**src/rtl/apb_master_ctrl_if.sv**
```systemverilog
// ----------------------------------------------------------------------------
// apb_master_ctrl_if
//   Bundles the command port, the response port and the APB bus of the
//   APB requester into one interface.
//   modport master : view of the requester itself (apb_master_ctrl)
//   modport slave  : view of the environment (command source, response sink
//                    and APB completer)
//   Signals:
//     cmd_valid/cmd_ready/cmd_write/cmd_addr/cmd_wdata  command handshake
//     rsp_valid/rsp_rdata/rsp_err/rsp_timeout           one-cycle response
//     PSEL/PENABLE/PWRITE/PADDR/PWDATA                  APB request side
//     PRDATA/PREADY/PSLVERR                             APB completer side
// ----------------------------------------------------------------------------
interface apb_master_ctrl_if #(
    parameter int AWIDTH = 8,
    parameter int DWIDTH = 8
);
    logic              cmd_valid;
    logic              cmd_ready;
    logic              cmd_write;
    logic [AWIDTH-1:0] cmd_addr;
    logic [DWIDTH-1:0] cmd_wdata;

    logic              rsp_valid;
    logic [DWIDTH-1:0] rsp_rdata;
    logic              rsp_err;
    logic              rsp_timeout;

    logic              PSEL;
    logic              PENABLE;
    logic              PWRITE;
    logic [AWIDTH-1:0] PADDR;
    logic [DWIDTH-1:0] PWDATA;
    logic [DWIDTH-1:0] PRDATA;
    logic              PREADY;
    logic              PSLVERR;

    modport master (
        input  cmd_valid, cmd_write, cmd_addr, cmd_wdata,
        input  PRDATA, PREADY, PSLVERR,
        output cmd_ready,
        output rsp_valid, rsp_rdata, rsp_err, rsp_timeout,
        output PSEL, PENABLE, PWRITE, PADDR, PWDATA
    );

    modport slave (
        output cmd_valid, cmd_write, cmd_addr, cmd_wdata,
        output PRDATA, PREADY, PSLVERR,
        input  cmd_ready,
        input  rsp_valid, rsp_rdata, rsp_err, rsp_timeout,
        input  PSEL, PENABLE, PWRITE, PADDR, PWDATA
    );
endinterface

```
**src/rtl/apb_master_ctrl.sv**
```systemverilog
// ----------------------------------------------------------------------------
// apb_master_ctrl
//   APB requester. Takes single read/write commands on a valid/ready port,
//   runs the APB SETUP/ACCESS sequence and returns read data or an error on
//   a one-cycle response strobe. A PREADY wait timeout aborts transfers to a
//   hung completer.
//   Ports:
//     PCLK     clock, rising edge
//     PRESETn  asynchronous reset, active low
//     bus      apb_master_ctrl_if.master (command, response and APB signals)
//   Parameters:
//     AWIDTH   address width
//     DWIDTH   data width
//     TIMEOUT  max ACCESS cycles with PREADY low before abort, 0 = never
// ----------------------------------------------------------------------------
module apb_master_ctrl #(
    parameter int AWIDTH  = 8,
    parameter int DWIDTH  = 8,
    parameter int TIMEOUT = 16
) (
    input  logic                   PCLK,
    input  logic                   PRESETn,
    apb_master_ctrl_if.master      bus
);

    localparam logic [1:0] ST_IDLE   = 2'd0;
    localparam logic [1:0] ST_SETUP  = 2'd1;
    localparam logic [1:0] ST_ACCESS = 2'd2;

    // Counter holds 0..TIMEOUT so it can never wrap before the abort fires.
    localparam int            CW       = (TIMEOUT > 1) ? $clog2(TIMEOUT + 1) : 1;
    localparam bit            TO_EN    = (TIMEOUT != 0);
    localparam logic [CW-1:0] CNT_LAST = (TIMEOUT > 0) ? CW'(TIMEOUT - 1) : {CW{1'b0}};
    localparam logic [CW-1:0] CNT_MAX  = {CW{1'b1}};

    logic [1:0]        state_q,       state_d;
    logic              psel_q,        psel_d;
    logic              penable_q,     penable_d;
    logic              pwrite_q,      pwrite_d;
    logic [AWIDTH-1:0] paddr_q,       paddr_d;
    logic [DWIDTH-1:0] pwdata_q,      pwdata_d;
    logic [CW-1:0]     cnt_q,         cnt_d;
    logic              rsp_valid_q,   rsp_valid_d;
    logic [DWIDTH-1:0] rsp_rdata_q,   rsp_rdata_d;
    logic              rsp_err_q,     rsp_err_d;
    logic              rsp_timeout_q, rsp_timeout_d;

    // Next-state and output decode of the SETUP/ACCESS sequencer.
    always_comb begin
        state_d       = state_q;
        psel_d        = psel_q;
        penable_d     = penable_q;
        pwrite_d      = pwrite_q;
        paddr_d       = paddr_q;
        pwdata_d      = pwdata_q;
        cnt_d         = cnt_q;
        // Response fields default low so each response lasts exactly one cycle.
        rsp_valid_d   = 1'b0;
        rsp_rdata_d   = {DWIDTH{1'b0}};
        rsp_err_d     = 1'b0;
        rsp_timeout_d = 1'b0;

        case (state_q)
            ST_IDLE: begin
                if (bus.cmd_valid) begin
                    pwrite_d  = bus.cmd_write;
                    paddr_d   = bus.cmd_addr;
                    pwdata_d  = bus.cmd_wdata;
                    psel_d    = 1'b1;
                    penable_d = 1'b0;
                    state_d   = ST_SETUP;
                end else begin
                    state_d   = ST_IDLE;
                end
            end
            ST_SETUP: begin
                penable_d = 1'b1;
                cnt_d     = {CW{1'b0}};
                state_d   = ST_ACCESS;
            end
            ST_ACCESS: begin
                if (bus.PREADY) begin
                    psel_d      = 1'b0;
                    penable_d   = 1'b0;
                    state_d     = ST_IDLE;
                    rsp_valid_d = 1'b1;
                    rsp_err_d   = bus.PSLVERR;
                    rsp_rdata_d = pwrite_q ? {DWIDTH{1'b0}} : bus.PRDATA;
                end else if (TO_EN && (cnt_q == CNT_LAST)) begin
                    // Counter already shows TIMEOUT-1 completed waits: this
                    // is the TIMEOUT-th ACCESS cycle with PREADY low.
                    psel_d        = 1'b0;
                    penable_d     = 1'b0;
                    state_d       = ST_IDLE;
                    rsp_valid_d   = 1'b1;
                    rsp_err_d     = 1'b1;
                    rsp_timeout_d = 1'b1;
                end else begin
                    if (cnt_q != CNT_MAX) begin
                        cnt_d = cnt_q + CW'(1'b1);
                    end else begin
                        cnt_d = cnt_q;
                    end
                end
            end
            default: begin
                psel_d    = 1'b0;
                penable_d = 1'b0;
                state_d   = ST_IDLE;
            end
        endcase
    end

    // State and registered outputs; reset drops the bus at once.
    always_ff @(posedge PCLK or negedge PRESETn) begin
        if (!PRESETn) begin
            state_q       <= ST_IDLE;
            psel_q        <= 1'b0;
            penable_q     <= 1'b0;
            pwrite_q      <= 1'b0;
            paddr_q       <= {AWIDTH{1'b0}};
            pwdata_q      <= {DWIDTH{1'b0}};
            cnt_q         <= {CW{1'b0}};
            rsp_valid_q   <= 1'b0;
            rsp_rdata_q   <= {DWIDTH{1'b0}};
            rsp_err_q     <= 1'b0;
            rsp_timeout_q <= 1'b0;
        end else begin
            state_q       <= state_d;
            psel_q        <= psel_d;
            penable_q     <= penable_d;
            pwrite_q      <= pwrite_d;
            paddr_q       <= paddr_d;
            pwdata_q      <= pwdata_d;
            cnt_q         <= cnt_d;
            rsp_valid_q   <= rsp_valid_d;
            rsp_rdata_q   <= rsp_rdata_d;
            rsp_err_q     <= rsp_err_d;
            rsp_timeout_q <= rsp_timeout_d;
        end
    end

    // cmd_ready depends on state only, never on cmd_valid.
    assign bus.cmd_ready   = (state_q == ST_IDLE) & PRESETn;
    assign bus.rsp_valid   = rsp_valid_q;
    assign bus.rsp_rdata   = rsp_rdata_q;
    assign bus.rsp_err     = rsp_err_q;
    assign bus.rsp_timeout = rsp_timeout_q;
    assign bus.PSEL        = psel_q;
    assign bus.PENABLE     = penable_q;
    assign bus.PWRITE      = pwrite_q;
    assign bus.PADDR       = paddr_q;
    assign bus.PWDATA      = pwdata_q;

endmodule

```
**src/flat_wrapper.sv**
```systemverilog
// flat-port wrapper written by rule: the top's interface ports become plain ports
module apb_master_ctrl_flat 
#(
    parameter int AWIDTH  = 8,
    parameter int DWIDTH  = 8,
    parameter int TIMEOUT = 16
)
  (PCLK, PRESETn, bus_cmd_valid, bus_cmd_write, bus_cmd_addr, bus_cmd_wdata, bus_PRDATA, bus_PREADY, bus_PSLVERR, bus_cmd_ready, bus_rsp_valid, bus_rsp_rdata, bus_rsp_err, bus_rsp_timeout, bus_PSEL, bus_PENABLE, bus_PWRITE, bus_PADDR, bus_PWDATA);
  apb_master_ctrl_if #(.AWIDTH(AWIDTH), .DWIDTH(DWIDTH)) bus_i ();
  input  logic PCLK;
  input  logic PRESETn;
  input wire logic [$bits(bus_i.cmd_valid)-1:0] bus_cmd_valid;
  input wire logic [$bits(bus_i.cmd_write)-1:0] bus_cmd_write;
  input wire logic [$bits(bus_i.cmd_addr)-1:0] bus_cmd_addr;
  input wire logic [$bits(bus_i.cmd_wdata)-1:0] bus_cmd_wdata;
  input wire logic [$bits(bus_i.PRDATA)-1:0] bus_PRDATA;
  input wire logic [$bits(bus_i.PREADY)-1:0] bus_PREADY;
  input wire logic [$bits(bus_i.PSLVERR)-1:0] bus_PSLVERR;
  output wire logic [$bits(bus_i.cmd_ready)-1:0] bus_cmd_ready;
  output wire logic [$bits(bus_i.rsp_valid)-1:0] bus_rsp_valid;
  output wire logic [$bits(bus_i.rsp_rdata)-1:0] bus_rsp_rdata;
  output wire logic [$bits(bus_i.rsp_err)-1:0] bus_rsp_err;
  output wire logic [$bits(bus_i.rsp_timeout)-1:0] bus_rsp_timeout;
  output wire logic [$bits(bus_i.PSEL)-1:0] bus_PSEL;
  output wire logic [$bits(bus_i.PENABLE)-1:0] bus_PENABLE;
  output wire logic [$bits(bus_i.PWRITE)-1:0] bus_PWRITE;
  output wire logic [$bits(bus_i.PADDR)-1:0] bus_PADDR;
  output wire logic [$bits(bus_i.PWDATA)-1:0] bus_PWDATA;
  assign bus_i.cmd_valid = bus_cmd_valid;
  assign bus_i.cmd_write = bus_cmd_write;
  assign bus_i.cmd_addr = bus_cmd_addr;
  assign bus_i.cmd_wdata = bus_cmd_wdata;
  assign bus_i.PRDATA = bus_PRDATA;
  assign bus_i.PREADY = bus_PREADY;
  assign bus_i.PSLVERR = bus_PSLVERR;
  assign bus_cmd_ready = bus_i.cmd_ready;
  assign bus_rsp_valid = bus_i.rsp_valid;
  assign bus_rsp_rdata = bus_i.rsp_rdata;
  assign bus_rsp_err = bus_i.rsp_err;
  assign bus_rsp_timeout = bus_i.rsp_timeout;
  assign bus_PSEL = bus_i.PSEL;
  assign bus_PENABLE = bus_i.PENABLE;
  assign bus_PWRITE = bus_i.PWRITE;
  assign bus_PADDR = bus_i.PADDR;
  assign bus_PWDATA = bus_i.PWDATA;
  apb_master_ctrl #(.AWIDTH(AWIDTH), .DWIDTH(DWIDTH), .TIMEOUT(TIMEOUT)) u_core (.PCLK(PCLK), .PRESETn(PRESETn), .bus(bus_i));
endmodule
```
**config.mk**
```make
export PLATFORM = asap7
export DESIGN_NAME = apb_master_ctrl_flat
export DESIGN_NICKNAME = d
export VERILOG_FILES = /design/src/rtl/apb_master_ctrl_if.sv /design/src/rtl/apb_master_ctrl.sv /design/src/flat_wrapper.sv
export SDC_FILE = /design/constraint.sdc
export NUM_CORES = 1
export LEC_CHECK = 0
export BUFFER_PORTS_ARGS = -buffer_cell BUFx4_ASAP7_75t_R
export CORE_MARGIN = 1.2
export CORE_UTILIZATION = 40
export CORNER = BC
export CTS_BUF_LIST = BUFx8_ASAP7_75t_R
export CTS_CLUSTER_DIAMETER = 5
export DETAILED_ROUTE_END_ITERATION = 8
export GPL_TIMING_DRIVEN = 0
export PLACE_DENSITY = 0.8
export SYNTH_ARGS = -nofsm -noshare
export SYNTH_HDL_FRONTEND = slang
export SYNTH_SLANG_ARGS = --single-unit
```
**constraint.sdc**
```tcl
# times in ps, capacitances in fF
create_clock -name PCLK -period 120 [get_ports PCLK]
set_input_delay 12 -clock PCLK [delete_from_list [all_inputs] [get_ports PCLK]]
set_output_delay 12 -clock PCLK [all_outputs]
set_load 2 [all_outputs]
```
Word-level counts from Yosys, hierarchy flattened
Index checks and enable logic that the tools add are counted.
{"block": "op_classes", "eq_ne": 9, "n_bitwise": 2, "add_sub_neg": 1, "reduce_logical": 6, "muxes": 24}
{"op": "8-bit two-way mux", "n": 3}
{"op": "5-bit two-way mux", "n": 3}
{"op": "1-bit two-way mux", "n": 12}
{"op": "5-bit one-hot mux with 2 select lines", "n": 1}
{"op": "2-bit inequality test, second input constant", "n": 3}
{"op": "1-bit one-hot mux with 3 select lines", "n": 2}
{"op": "2-bit one-hot mux with 3 select lines", "n": 1}
{"op": "5-bit by 1-bit adder with 5-bit output, second input constant", "n": 1}
{"op": "5-bit by 4-bit equality test with 1-bit output, second input constant", "n": 1}
{"op": "5-bit inequality test, second input constant", "n": 1}
{"op": "2-bit two-way mux", "n": 2}
{"op": "2-bit AND reduction", "n": 2}
{"op": "4-bit AND reduction", "n": 1}
{"op": "3-bit by 2-bit inequality test with 1-bit output, second input constant", "n": 1}
{"op": "3-bit AND reduction", "n": 1}
{"op": "2-bit by 1-bit equality test with 1-bit output, second input constant", "n": 1}
{"op": "2-bit equality test, second input constant", "n": 1}
{"op": "2-bit zero test", "n": 1}
{"op": "2-bit by 1-bit inequality test with 1-bit output, second input constant", "n": 1}
{"op": "2-bit nonzero test", "n": 1}
{"op": "1-bit AND", "n": 1}
{"op": "1-bit inverter", "n": 1}
{"block": "word_totals", "reg_bits": 37, "out_inout_bits": 31, "word_cells": 53, "in_bits": 30}

Longest topological paths before layout
Gate-level depths: netlist of run 1.
{"block": "depth", "word_depth": 5, "ltp_mapped": 5}

Worst setup path after synthesis of run 1
No wires, ideal clock.
{"block": "synth_timing", "kind": "register to register", "from": "register u_core.state_q[1]", "to": "register u_core.rsp_rdata_q[0], in the netlist u_core.bus.rsp_rdata[0]", "setup_time_ps": 14.7, "arrival_ps": 129.4, "stages_incl_launch_ff": 4, "path_slack_ps": -24.0, "path_buffers": 0, "path_cell_list": "DFFASRHQNx1 -> INVx1 -> AND4x1 -> AND2x2"}
{"block": "synth_via", "elab_chain_cells": 2}
{"element": "from (decl)", "line": "apb_master_ctrl.sv:36", "source": "logic [1:0] state_q, state_d;"}
{"element": "from (signal assigned)", "line": "apb_master_ctrl.sv:129", "source": "state_q <= state_d;"}
{"element": "2-bit equality test", "line": "apb_master_ctrl.sv:63", "source": "case (state_q)"}
{"element": "8-bit two-way mux", "line": "apb_master_ctrl.sv:63"}
{"element": "net u_core.rsp_rdata_d[0]", "line": "apb_master_ctrl.sv:44", "source": "logic [DWIDTH-1:0] rsp_rdata_q, rsp_rdata_d;"}
{"element": "to (signal assigned)", "line": "apb_master_ctrl.sv:125", "source": "rsp_rdata_q <= {DWIDTH{1'b0}};"}
{"element": "to (signal assigned)", "line": "apb_master_ctrl.sv:137", "source": "rsp_rdata_q <= rsp_rdata_d;"}
{"element": "to (decl)", "line": "apb_master_ctrl.sv:44"}
The timed path passes the listed nets, and every way through them passes these cells.
A chain may end at the register's enable or synchronous reset.

Worst setup path in the final report of run 1
{"block": "layout_timing", "from": "register u_core.state_q[0]", "to": "output port bus_cmd_ready"}
{"block": "layout_via", "elab_chain_cells": 2}
{"element": "2-bit zero test", "line": "apb_master_ctrl.sv:144", "source": "assign bus.cmd_ready = (state_q == ST_IDLE) & PRESETn;"}
{"element": "1-bit AND", "line": "apb_master_ctrl.sv:144"}
{"element": "to (decl)", "line": "flat_wrapper.sv:19", "source": "output wire logic [$bits(bus_i.cmd_ready)-1:0] bus_cmd_ready;"}
Every way passes these cells.

==> impl_metrics.prom, run 1 <==
# TYPE chip_impl_metric gauge
chip_impl_info{name="grt_setup_unrepaired",value="yes"} 1
chip_impl_metric{name="timing.final.crit_share",unit="%"} 122
chip_impl_info{name="cp_top_family",value="flip-flops"} 1
chip_impl_metric{name="ys_warn_count",unit=""} 1
chip_impl_metric{name="layout.cells.non_filler",unit=""} 386
chip_impl_metric{name="die_h",unit="um"} 10.2
chip_impl_info{name="ctsRootBufferMaster",value="BUFx8_ASAP7_75t_R"} 1
chip_impl_metric{name="vias_in_the_first_global_route",unit=""} 2092
chip_impl_metric{name="post_drt_via_cell_ratio",unit=""} 5.22
chip_impl_metric{name="grt_overflow_total",unit=""} 0
chip_impl_info{name="tritoncts",value="done"} 1
chip_impl_metric{name="route.detailed.drc",unit=""} 0
chip_impl_metric{name="max-clock-path-buffers",unit=""} 2
chip_impl_info{name="worst_r2r_startpoint",value="u_core.state_q[1]"} 1
chip_impl_info{name="status",value="finished with violations"} 1
chip_impl_metric{name="fillerInstances",unit=""} 282
chip_impl_info{name="worst_hold_path_type",value="input pin to flip-flop"} 1
chip_impl_metric{name="leakagePower",unit="nW"} 22.8
chip_impl_metric{name="finalNetCount",unit=""} 359
chip_impl_metric{name="clk_transition_reported_paths",unit="ps"} 12
chip_impl_metric{name="syn_area_per_cell",unit="sq um"} 0.150
chip_impl_metric{name="timing.reg2reg.setup_slack",unit="ps"} -23
chip_impl_metric{name="number_of_detailed_route_iterations_in_the_first_pass",unit=""} 3
chip_impl_metric{name="core.rowCount",unit=""} 28
chip_impl_metric{name="final-setup-viol-count",unit=""} 40
chip_impl_metric{name="worst_ep_required_time",unit="ps"} 108
chip_impl_info{name="timing.critical_path.to_type",value="primary output"} 1
chip_impl_metric{name="dpl.hpwl",unit="um"} 365
chip_impl_metric{name="maxClockFrequency",unit="MHz"} 6840
chip_impl_metric{name="final.setup.worst_slack",unit="ps"} -26.2
chip_impl_info{name="path_class",value="flip-flop to primary output"} 1
chip_impl_metric{name="grt.total_usage",unit="%"} 7.19
chip_impl_metric{name="finalHoldViolations",unit=""} 0
chip_impl_metric{name="wl",unit="um"} 582
chip_impl_metric{name="detailed_route_via_count",unit=""} 2015
chip_impl_info{name="r2r-end",value="u_core.bus.rsp_rdata[3]"} 1
chip_impl_info{name="crit_chain",value="BUFx6f -> AND3x1 -> BUFx4f"} 1
chip_impl_metric{name="die_area",unit="sq um"} 103
chip_impl_metric{name="netlist_instances",unit=""} 161
chip_impl_metric{name="dieWidth",unit="um"} 10.2
chip_impl_metric{name="crit_path_max_incr_delay",unit="ps"} 49
chip_impl_metric{name="finalMaxSlewViolations",unit=""} 0
chip_impl_metric{name="initial_utilization",unit="%"} 41.6
chip_impl_metric{name="tightest_slew",unit="ps"} 131
chip_impl_metric{name="path_max_fanout",unit=""} 3
chip_impl_metric{name="postSynthRegisterBits",unit=""} 37
chip_impl_metric{name="numCtsBuffers",unit=""} 5
chip_impl_info{name="failed_checks",value="setup timing"} 1
chip_impl_metric{name="synthesis.area",unit="sq um"} 24.1
chip_impl_metric{name="total_power",unit="mW"} 2.60
chip_impl_metric{name="final-seq-area",unit="sq um"} 14.0
chip_impl_metric{name="placed_cells_incl_taps",unit=""} 312
chip_impl_metric{name="final_layout_size_suffix_gt1_share",unit="%"} 53.3
chip_impl_metric{name="detail-route-antenna-nets",unit=""} 0
chip_impl_metric{name="maxCapViolCount",unit=""} 0
chip_impl_metric{name="clock_sink_count",unit=""} 37
chip_impl_info{name="crit_path_start",value="u_core.state_q[0]"} 1
chip_impl_metric{name="drt_first_iter_violations",unit=""} 41
chip_impl_metric{name="period_minus_slack",unit="ps"} 146
chip_impl_metric{name="cts_max_level",unit=""} 2
chip_impl_metric{name="design.core.area",unit="sq um"} 58.0
chip_impl_metric{name="max_slew_headroom_at_the_worst_pin",unit="%"} 59.0
chip_impl_metric{name="port_buffers",unit=""} 59
chip_impl_metric{name="synth_sequential_area_ratio",unit="%"} 58.2
chip_impl_metric{name="crit_cells",unit=""} 3
chip_impl_metric{name="place_congestion",unit=""} 0.516
chip_impl_metric{name="io_pins",unit=""} 61
chip_impl_metric{name="grt_pass1_wl",unit="um"} 941
chip_impl_info{name="worstSetupStartpointType",value="flip-flop"} 1
chip_impl_metric{name="max-vdd-ir-drop",unit="mV"} 14.9
chip_impl_metric{name="clock-skew-final",unit="ps"} 1.70
chip_impl_metric{name="clock_latency",unit="ps"} 36
chip_impl_metric{name="cp_bufs_invs",unit=""} 2
chip_impl_metric{name="drt-wirelength-per-cell",unit="um"} 1.51
chip_impl_metric{name="power.density",unit="mW/mm^2"} 61400
chip_impl_metric{name="multiInputGateArea",unit="sq um"} 8.66
chip_impl_info{name="critPathCapture",value="bus_cmd_ready"} 1
chip_impl_metric{name="insertedDiodeCount",unit=""} 0
chip_impl_metric{name="post_synth_num_cell_types",unit=""} 23
chip_impl_info{name="critical-path-slowest-cell",value="DFFASRHQNx1_ASAP7_75t_R"} 1
chip_impl_metric{name="synth_to_final_area_change",unit="%"} 76.0
chip_impl_metric{name="maximum_number_of_pins_on_one_net_before_global_route_repair",unit=""} 38
chip_impl_metric{name="worst-r2r-cell-count",unit=""} 4
chip_impl_metric{name="arrival",unit="ps"} 134
-- kinds of logic (layout without fill, tap and decap cells) --
logic type | Yosys count | in the layout | synth area share (%)
other | 1 | 37 | 0.181
buffers and inverters | 44 | 177 | 10.4
AND/OR/NAND/NOR | 46 | 46 | 17.4
flip-flops | 37 | 37 | 58.2
AO/OA/AOI/OAI | 33 | 33 | 13.8
-- cells in the final DEF (no fill, tap or decap), types with 6 or more instances in the layout --
cell type / instances
BUFx2_ASAP7_75t_R: 27
AO21x1_ASAP7_75t_R: 22
AND2x2_ASAP7_75t_R: 8
BUFx6f_ASAP7_75t_R: 10
TIEHIx1_ASAP7_75t_R: 37
NOR2x1_ASAP7_75t_R: 6
BUFx4f_ASAP7_75t_R: 17
NOR2x2_ASAP7_75t_R: 15
BUFx4_ASAP7_75t_R: 42
BUFx3_ASAP7_75t_R: 31
INVx1_ASAP7_75t_R: 34
DFFASRHQNx1_ASAP7_75t_R: 37
-- per-stage QoR --
stage	area (sq um)	setup TNS, ps	util [%]	hold slack (ps)	setup slack [ps]
after floorplan	26.5	-510	-	-4.90	-20.6
after global routing	42.4	-883	73.2	2.60	-30.5
final	42.4	-719	73.2	3.64	-26.2
after CTS	41.0	-660	70.6	3.70	-25.3
after global placement	34.2	-725	59.0	26.3	-26.1
after detailed placement	34.2	-775	59.0	26.6	-27.5
-- Yosys cell counts --
cell type | number | area [sq um]
DFFASRHQNx1_ASAP7_75t_R | 37 | 14.0
INVx1_ASAP7_75t_R | 37 | 1.62
AO21x1_ASAP7_75t_R | 22 | 1.92
NOR2x1_ASAP7_75t_R | 21 | 1.84
AND2x2_ASAP7_75t_R | 8 | 0.700
AND4x1_ASAP7_75t_R | 4 | 0.408
OA21x2_ASAP7_75t_R | 4 | 0.408
BUFx2_ASAP7_75t_R | 3 | 0.219
OR3x1_ASAP7_75t_R | 3 | 0.262
AND3x1_ASAP7_75t_R | 2 | 0.175
AND5x1_ASAP7_75t_R | 2 | 0.233
AOI211x1_ASAP7_75t_R | 2 | 0.350
BUFx6f_ASAP7_75t_R | 2 | 0.292
NAND2x1_ASAP7_75t_R | 2 | 0.175
OAI21x1_ASAP7_75t_R | 2 | 0.233
OAI22x1_ASAP7_75t_R | 2 | 0.292
OR4x1_ASAP7_75t_R | 2 | 0.204
BUFx12f_ASAP7_75t_R | 1 | 0.262
BUFx4f_ASAP7_75t_R | 1 | 0.117
OA211x2_ASAP7_75t_R | 1 | 0.117
OR2x2_ASAP7_75t_R | 1 | 0.0875
OR5x1_ASAP7_75t_R | 1 | 0.117
TIEHIx1_ASAP7_75t_R | 1 | 0.0437
-- what timing repair did --
item                       CTS  global route
resized for setup           24            24
setup endpoints to repair   55            55
hold endpoints to repair    62             0
pin swaps                    9             5
gates cloned                 2             2
setup buffers               29             7
hold buffers                26             0
-- per-layer routing --
| metal | wire, um | track usage (%) |
|---|---|---|
| M7 | 0 | 0 |
| M6 | 0 | 0 |
| M5 | 26 | 2.83 |
| M4 | 67 | 3.21 |
| M3 | 307 | 15.7 |
| M2 | 180 | 13.3 |
-- flip-flops by register name, indices dropped and copies added, names as in the netlist --
register	cells
u_core.bus.PADDR	8
u_core.bus.PWDATA	8
u_core.bus.rsp_rdata	8
u_core.cnt_q	5
u_core.state_q	2
u_core.bus.PENABLE	1
u_core.bus.PSEL	1
u_core.bus.PWRITE	1
u_core.bus.rsp_err	1
u_core.bus.rsp_timeout	1
u_core.bus.rsp_valid	1
-- worst register-to-register path, stage by stage (launching register included) --
cell                     delay [ps]
DFFASRHQNx1_ASAP7_75t_R          49
BUFx3_ASAP7_75t_R                21
INVx4_ASAP7_75t_R                 7
AND4x2_ASAP7_75t_R               34
AND2x2_ASAP7_75t_R               18
-- layout make-up --
| cell class | instances | share of cell area, % |
|---|---|---|
| timing repair buffer | 125 | 29.3 |
| tie | 37 | 3.81 |
| clock buffer | 5 | 2.06 |
| multi-input combinational | 79 | 20.4 |
| inverter | 37 | 3.99 |
| buffer | 7 | 3.06 |
| clock inverter | 3 | 0.481 |
| sequential | 37 | 33.1 |
| tap | 56 | 3.85 |
-- report_power, final --
part	leakage (nW)	total, mW	internal (mW)	switching, mW
logic	17.9	1.53	0.899	0.632
clock network	0.892	0.368	0.200	0.169
registers	4.04	0.705	0.610	0.0955
-- how the worst min path moves through the flow --
| stage | from | to | slack (ps) | cells after the start |
|---|---|---|---|---|
| 4_1_cts | bus_PRDATA[0] | u_core.bus.rsp_rdata[0] | 4 | 3 |
| 3_5_place_dp | PRESETn | u_core.cnt_q[4] | 27 | 1 |
| 6_report | bus_PRDATA[6] | u_core.bus.rsp_rdata[6] | 4 | 3 |
| 2_1_floorplan | PRESETn | u_core.bus.PADDR[0] | -5 | 0 |
| 5_1_grt | bus_PRDATA[6] | u_core.bus.rsp_rdata[6] | 3 | 3 |
| 3_3_place_gp | PRESETn | u_core.cnt_q[4] | 26 | 1 |
Power figures use the tool's default switching activity.
==> inputs of run 2 (changes only) <==
CELL_PAD_IN_SITES_DETAIL_PLACEMENT = 0   (was unset)
CELL_PAD_IN_SITES_GLOBAL_PLACEMENT = 1   (was unset)
CORE_UTILIZATION = 37   (was 40)
PLACE_DENSITY = 0.9   (was 0.8)
==> run 2 against run 1 <==
Net effect: the run still ends with setup timing unresolved; total power fell by 1.0%; combinational power down 4%; global-route usage is 0.99 points lower; worst hold slack improved by 0.11 ps; clock power increased by 10%; worst setup slack got worse by 5.1 ps; flip-flop and latch count is the same; critical endpoint is now u_core.bus.PWDATA[1].
==> impl_metrics.prom, run 2 (synthesis gave the netlist of run 1 again) <==
# TYPE chip_impl_metric gauge
chip_impl_metric{name="vias_in_the_first_global_route",unit=""} 1935
chip_impl_info{name="critical-path-slowest-cell",value="DFFASRHQNx1_ASAP7_75t_R"} 1
chip_impl_metric{name="detail-route-antenna-nets",unit=""} 0
chip_impl_metric{name="max_slew_headroom_at_the_worst_pin",unit="%"} 62.4
chip_impl_metric{name="final.setup.worst_slack",unit="ps"} -31.3
chip_impl_metric{name="max-clock-path-buffers",unit=""} 2
chip_impl_metric{name="power.density",unit="mW/mm^2"} 61400
chip_impl_metric{name="number_of_detailed_route_iterations_in_the_first_pass",unit=""} 3
chip_impl_metric{name="insertedDiodeCount",unit=""} 0
chip_impl_metric{name="drt_first_iter_violations",unit=""} 47
chip_impl_metric{name="initial_utilization",unit="%"} 38.5
chip_impl_info{name="layout.cells.most_common",value="BUFx4_ASAP7_75t_R"} 1
chip_impl_metric{name="final_layout_size_suffix_gt1_share",unit="%"} 51.7
chip_impl_metric{name="finalNetCount",unit=""} 360
chip_impl_metric{name="place_congestion",unit=""} 0.523
chip_impl_metric{name="clk_transition_reported_paths",unit="ps"} 12
chip_impl_metric{name="final-setup-viol-count",unit=""} 40
chip_impl_info{name="ctsRootBufferMaster",value="BUFx8_ASAP7_75t_R"} 1
chip_impl_metric{name="detailed_route_via_count",unit=""} 2024
chip_impl_metric{name="wl",unit="um"} 541
chip_impl_metric{name="worst_ep_required_time",unit="ps"} 142
chip_impl_metric{name="clock_latency",unit="ps"} 36
chip_impl_metric{name="maximum_number_of_pins_on_one_net_before_global_route_repair",unit=""} 38
chip_impl_metric{name="clock_sink_count",unit=""} 37
chip_impl_metric{name="numCtsBuffers",unit=""} 5
chip_impl_metric{name="arrival",unit="ps"} 173
chip_impl_metric{name="dp_area",unit="sq um"} 34.2
chip_impl_metric{name="dieWidth",unit="um"} 10.5
chip_impl_metric{name="grt_overflow_total",unit=""} 0
chip_impl_metric{name="crit_path_max_incr_delay",unit="ps"} 46
chip_impl_info{name="path_class",value="flip-flop to flip-flop"} 1
chip_impl_metric{name="cts_max_level",unit=""} 2
chip_impl_metric{name="path_max_fanout",unit=""} 8
chip_impl_metric{name="synth_to_final_area_change",unit="%"} 74.2
chip_impl_metric{name="final-seq-area",unit="sq um"} 14.0
chip_impl_metric{name="core.rowCount",unit=""} 29
chip_impl_info{name="crit_path_start",value="u_core.state_q[1]"} 1
chip_impl_metric{name="dpl.hpwl",unit="um"} 358
chip_impl_metric{name="route.layer.m2.wl",unit="um"} 183
chip_impl_metric{name="leakagePower",unit="nW"} 22.4
chip_impl_info{name="timing.critical_path.to_type",value="flip-flop"} 1
chip_impl_metric{name="clock-skew-final",unit="ps"} 1.52
chip_impl_metric{name="period_minus_slack",unit="ps"} 151
chip_impl_metric{name="multiInputGateArea",unit="sq um"} 8.19
chip_impl_metric{name="grt.total_usage",unit="%"} 6.19
chip_impl_metric{name="die_area",unit="sq um"} 110
chip_impl_metric{name="fin_tns_setup",unit="ps"} -908
chip_impl_info{name="hp_start",value="bus_PRDATA[5]"} 1
chip_impl_info{name="cp_top_family",value="buffers and inverters"} 1
chip_impl_metric{name="io_pins",unit=""} 61
chip_impl_metric{name="tightest_slew",unit="ps"} 120
chip_impl_metric{name="design_area",unit="sq um"} 42.0
chip_impl_metric{name="drt-wirelength-per-cell",unit="um"} 1.39
chip_impl_metric{name="cp_bufs_invs",unit=""} 3
chip_impl_metric{name="grt_pass1_wl",unit="um"} 884
chip_impl_metric{name="maxCapViolCount",unit=""} 0
chip_impl_info{name="failed_checks",value="setup timing"} 1
chip_impl_metric{name="dr_wl_m3",unit="um"} 273
chip_impl_info{name="tritoncts",value="done"} 1
chip_impl_info{name="worst_hold_path_type",value="input pin to flip-flop"} 1
chip_impl_metric{name="finalHoldViolations",unit=""} 0
chip_impl_metric{name="port_buffers",unit=""} 59
chip_impl_metric{name="maxClockFrequency",unit="MHz"} 6610
chip_impl_metric{name="route.detailed.drc",unit=""} 0
chip_impl_metric{name="timing.final.crit_share",unit="%"} 126
chip_impl_metric{name="design.core.area",unit="sq um"} 62.6
chip_impl_metric{name="fillerInstances",unit=""} 325
chip_impl_info{name="crit_chain",value="BUFx3 -> AND3x1 -> BUFx6f -> BUFx12f -> NAND2x2 -> OA21x2"} 1
chip_impl_metric{name="die_h",unit="um"} 10.5
chip_impl_metric{name="post_drt_via_cell_ratio",unit=""} 5.20
chip_impl_info{name="worstSetupStartpointType",value="flip-flop"} 1
chip_impl_metric{name="max-vdd-ir-drop",unit="mV"} 13.0
chip_impl_metric{name="wl_m4",unit="um"} 53
chip_impl_metric{name="finalMaxSlewViolations",unit=""} 0
chip_impl_info{name="grt_setup_unrepaired",value="yes"} 1
chip_impl_info{name="worst_r2r_startpoint",value="u_core.state_q[1]"} 1
chip_impl_info{name="status",value="finished with violations"} 1
chip_impl_info{name="final_cell_mix",value="BUFx4_ASAP7_75t_R (42), DFFASRHQNx1_ASAP7_75t_R (37), TIEHIx1_ASAP7_75t_R (37), INVx1_ASAP7_75t_R (34), BUFx3_ASAP7_75t_R (33)"} 1
run 2: cell count changes in the layout (fill, tap and decap cells not counted), sizes merged:
cell,change
BUF,+2
INV,-1
run 2: layer usage:
layer	vias up	track usage, %	share of wire [%]
M1	802	-	-
M2	1053	12.2	34
M3	129	12.5	50
M4	40	3.03	9.8
M5	0	2.58	5.7
M6	0	0	0
M7	-	0	0
run 2: what timing repair did:
action / CTS / global route
hold buffers: 26 / 0
setup buffers: 29 / 10
gates resized for setup: 19 / 16
pin swaps: 8 / 5
endpoints found under the setup margin: 53 / 57
hold endpoints to repair: 62 / 0
cloned: 2 / 0
run 2: worst paths after layout:
check / to / slack (ps) / cells after the start
max in group asynchronous: u_core.bus.PWDATA[6] / 81 / 2
setup / recovery: u_core.bus.PWDATA[1] / -31 / 6
setup reg to reg: u_core.bus.PWDATA[1] / -31 / 6
hold / removal: u_core.bus.rsp_rdata[5] / 4 / 3
min in group asynchronous: u_core.bus.rsp_valid / 14 / 2
hold reg to reg: u_core.cnt_q[4] / 49 / 2
run 2: stage by stage:
stage	setup slack [ps]	cells	utilization [%]	total power, mW	hold slack (ps)
detailed placement	-27.2	314	54.7	1.74	26.5
global placement	-26.4	314	54.7	1.73	26.5
CTS	-29.6	379	65.3	2.47	3.22
finish	-31.3	389	67.1	2.58	3.75
floorplan	-20.6	197	-	1.40	-4.90
global route	-36.3	389	67.1	2.67	1.83
run 2: area by class of cell:
cell class	count	area share, %
multi-input combinational	79	19.5
timing repair buffer	126	29.2
tap	58	4.03
tie	37	3.85
buffer	7	3.09
clock inverter	2	0.382
clock buffer	6	2.50
inverter	37	4.06
sequential	37	33.4
run 2: worst reg2reg max path: cells and delay by family, from the launching register on:
family / cells / stage delay, ps
buffers and inverters: 3 / 56
AO/OA/AOI/OAI: 1 / 16
flip-flops: 1 / 46
AND/OR/NAND/NOR: 2 / 21
run 2: where the power goes:
group,switching (mW),total [mW],internal (mW)
Sequential,0.0887,0.698,0.609
Combinational,0.604,1.47,0.871
Clock,0.170,0.405,0.235
==> inputs of run 3 (changes only) <==
CORE_UTILIZATION = 40   (was 37)
PLACE_DENSITY = 0.92   (was 0.9)
clock period = 170 ps   (was 120 ps; I/O delays follow)
==> run 3 against run 2 <==
Net effect: clock skew fell by 0.25 ps; the flow now finishes without violations; combinational power fell by 55%; largest cell class unchanged; via count fell by 12%; design area fell by 13%; final cell count fell by 11%.
==> impl_metrics.prom, run 3 (synthesis gave the netlist of run 1 again) <==
# TYPE chip_impl_metric gauge
chip_impl_metric{name="finalCoreUtilization",unit="%"} 63.0
chip_impl_info{name="tritoncts",value="done"} 1
chip_impl_metric{name="final.setup.worst_slack",unit="ps"} 6.70
chip_impl_metric{name="vias_in_the_first_global_route",unit=""} 1747
chip_impl_metric{name="preCtsSetupSlack",unit="ps"} 14.0
chip_impl_metric{name="leakagePower",unit="nW"} 17.0
chip_impl_metric{name="detailed_route_via_count",unit=""} 1789
chip_impl_info{name="final_cell_mix",value="BUFx4_ASAP7_75t_R (59), INVx1_ASAP7_75t_R (37), DFFASRHQNx1_ASAP7_75t_R (37), TIEHIx1_ASAP7_75t_R (37), BUFx2_ASAP7_75t_R (27)"} 1
chip_impl_metric{name="finalMaxSlewViolations",unit=""} 0
chip_impl_metric{name="dp_area",unit="sq um"} 33.3
chip_impl_metric{name="finalNetCount",unit=""} 318
chip_impl_metric{name="clock_sink_count",unit=""} 37
chip_impl_metric{name="die_area",unit="sq um"} 103
chip_impl_info{name="ctsRootBufferMaster",value="BUFx8_ASAP7_75t_R"} 1
chip_impl_metric{name="route.detailed.drc",unit=""} 0
chip_impl_metric{name="timing.reg2reg.setup_slack",unit="ps"} 8
chip_impl_metric{name="cp_bufs_invs",unit=""} 2
chip_impl_metric{name="max-vdd-ir-drop",unit="mV"} 10.1
chip_impl_metric{name="maxCapViolCount",unit=""} 0
chip_impl_metric{name="insertedDiodeCount",unit=""} 0
chip_impl_info{name="timing.critical_path.to_type",value="primary output"} 1
chip_impl_metric{name="crit_path_max_incr_delay",unit="ps"} 45
chip_impl_metric{name="die_h",unit="um"} 10.2
chip_impl_metric{name="post_drt_via_cell_ratio",unit=""} 5.19
chip_impl_info{name="worst_hold_path_type",value="input pin to async pin"} 1
chip_impl_metric{name="max_slew_headroom_at_the_worst_pin",unit="%"} 78.6
chip_impl_metric{name="arrival",unit="ps"} 146
chip_impl_metric{name="fin_tns_setup",unit="ps"} 0
chip_impl_metric{name="power.density",unit="mW/mm^2"} 40500
chip_impl_metric{name="design_area",unit="sq um"} 36.5
chip_impl_metric{name="core.rowCount",unit=""} 28
chip_impl_metric{name="fillerInstances",unit=""} 318
chip_impl_metric{name="clock-skew-final",unit="ps"} 1.27
chip_impl_metric{name="grt.total_usage",unit="%"} 6.22
chip_impl_metric{name="clk_transition_reported_paths",unit="ps"} 12
chip_impl_metric{name="synth_to_final_area_change",unit="%"} 51.5
chip_impl_info{name="layout.cells.most_common",value="BUFx4_ASAP7_75t_R"} 1
chip_impl_metric{name="numCtsBuffers",unit=""} 5
chip_impl_metric{name="path_max_fanout",unit=""} 10
chip_impl_metric{name="final_layout_size_suffix_gt1_share",unit="%"} 39.1
chip_impl_metric{name="place_congestion",unit=""} 0.526
chip_impl_metric{name="tightest_slew",unit="ps"} 68.5
chip_impl_info{name="worstSetupStartpointType",value="flip-flop"} 1
chip_impl_metric{name="layout.cells.non_filler",unit=""} 345
chip_impl_metric{name="io_pins",unit=""} 61
chip_impl_metric{name="port_buffers",unit=""} 59
chip_impl_metric{name="detail-route-antenna-nets",unit=""} 0
chip_impl_metric{name="worst_ep_required_time",unit="ps"} 153
chip_impl_metric{name="initial_utilization",unit="%"} 41.6
chip_impl_metric{name="maxClockFrequency",unit="MHz"} 6120
chip_impl_info{name="cp_top_family",value="flip-flops"} 1
chip_impl_metric{name="clock_latency",unit="ps"} 35
chip_impl_metric{name="cts_max_level",unit=""} 2
chip_impl_info{name="grt_setup_unrepaired",value="no"} 1
chip_impl_metric{name="max-clock-path-buffers",unit=""} 2
chip_impl_metric{name="dieWidth",unit="um"} 10.2
chip_impl_metric{name="placed_cells_incl_taps",unit=""} 312
chip_impl_metric{name="final-seq-area",unit="sq um"} 14.0
chip_impl_metric{name="maximum_number_of_pins_on_one_net_before_global_route_repair",unit=""} 39
chip_impl_metric{name="grt_pass1_wl",unit="um"} 809
chip_impl_metric{name="wl",unit="um"} 495
chip_impl_metric{name="multiInputGateArea",unit="sq um"} 7.52
chip_impl_info{name="crit_chain",value="BUFx2 -> AND3x1 -> BUFx4"} 1
chip_impl_info{name="path_class",value="flip-flop to primary output"} 1
chip_impl_metric{name="drt_first_iter_violations",unit=""} 53
chip_impl_metric{name="drt-wirelength-per-cell",unit="um"} 1.43
chip_impl_info{name="critical-path-slowest-cell",value="DFFASRHQNx1_ASAP7_75t_R"} 1
chip_impl_metric{name="dpl.hpwl",unit="um"} 368
chip_impl_metric{name="design.core.area",unit="sq um"} 58.0
chip_impl_metric{name="final-setup-viol-count",unit=""} 0
chip_impl_metric{name="finalHoldViolations",unit=""} 0
chip_impl_metric{name="period_minus_slack",unit="ps"} 163
chip_impl_metric{name="grt_overflow_total",unit=""} 0
chip_impl_metric{name="timing.final.crit_share",unit="%"} 96.1
chip_impl_metric{name="total_power",unit="mW"} 1.48
chip_impl_metric{name="hold-worst-slack",unit="ps"} 3.94
chip_impl_info{name="status",value="finished, final reports clean"} 1
chip_impl_metric{name="number_of_detailed_route_iterations_in_the_first_pass",unit=""} 4
[run 3: cell count changes in the layout (fill, tap and decap cells not counted), moves of 2 or more]
cell / previous run / this run
BUFx3_ASAP7_75t_R: 33 / 0
BUFx4f_ASAP7_75t_R: 20 / 1
BUFx4_ASAP7_75t_R: 42 / 59
NOR2x1_ASAP7_75t_R: 11 / 21
NOR2x2_ASAP7_75t_R: 10 / 0
BUFx6f_ASAP7_75t_R: 7 / 3
BUFx12f_ASAP7_75t_R: 4 / 1
INVx1_ASAP7_75t_R: 34 / 37
INVx3_ASAP7_75t_R: 2 / 0
INVx4_ASAP7_75t_R: 2 / 0
[run 3: power by group]
part | internal (mW) | switching [mW] | total (mW)
clock network | 0.187 | 0.113 | 0.301
registers | 0.430 | 0.0862 | 0.516
logic | 0.366 | 0.295 | 0.661
[run 3: worst paths after layout]
kind                              startpoint                 endpoint  depth (start not counted)
setup reg to reg           u_core.state_q[1]  u_core.bus.rsp_rdata[3]                          3
hold reg to reg              u_core.cnt_q[3]          u_core.cnt_q[3]                          2
min in group PCLK                bus_PSLVERR       u_core.bus.rsp_err                          3
setup / recovery           u_core.state_q[0]            bus_cmd_ready                          3
max in group asynchronous            PRESETn  u_core.bus.rsp_rdata[3]                          2
hold / removal                       PRESETn      u_core.bus.PADDR[2]                          2
[run 3: repair_timing]
item,CTS,global route
hold endpoints to repair,60,1
resized for setup,1,1
endpoints found under the setup margin,1,1
hold buffers,24,1
setup buffers,0,0
[run 3: area by class of cell]
| cell class | count | share of cell area (%) |
|---|---|---|
| clock inverter | 1 | 0.160 |
| buffer | 7 | 2.64 |
| inverter | 37 | 4.43 |
| clock buffer | 7 | 3.35 |
| timing repair buffer | 84 | 21.5 |
| multi-input combinational | 79 | 20.6 |
| sequential | 37 | 38.4 |
| tie | 37 | 4.43 |
| tap | 56 | 4.47 |
[run 3: per-layer routing]
layer | global-route usage, % | wire (um)
M5 | 2.50 | 31
M4 | 2.68 | 55
M6 | 0 | 0
M7 | 0 | 0
M2 | 12.9 | 170
M3 | 12.4 | 237
[run 3: worst reg2reg max path, delay by kind of cell (launching register included)]
kind / cells / stage delay, ps
buf+inv: 1 / 31
flops: 1 / 53
simple gates: 2 / 65
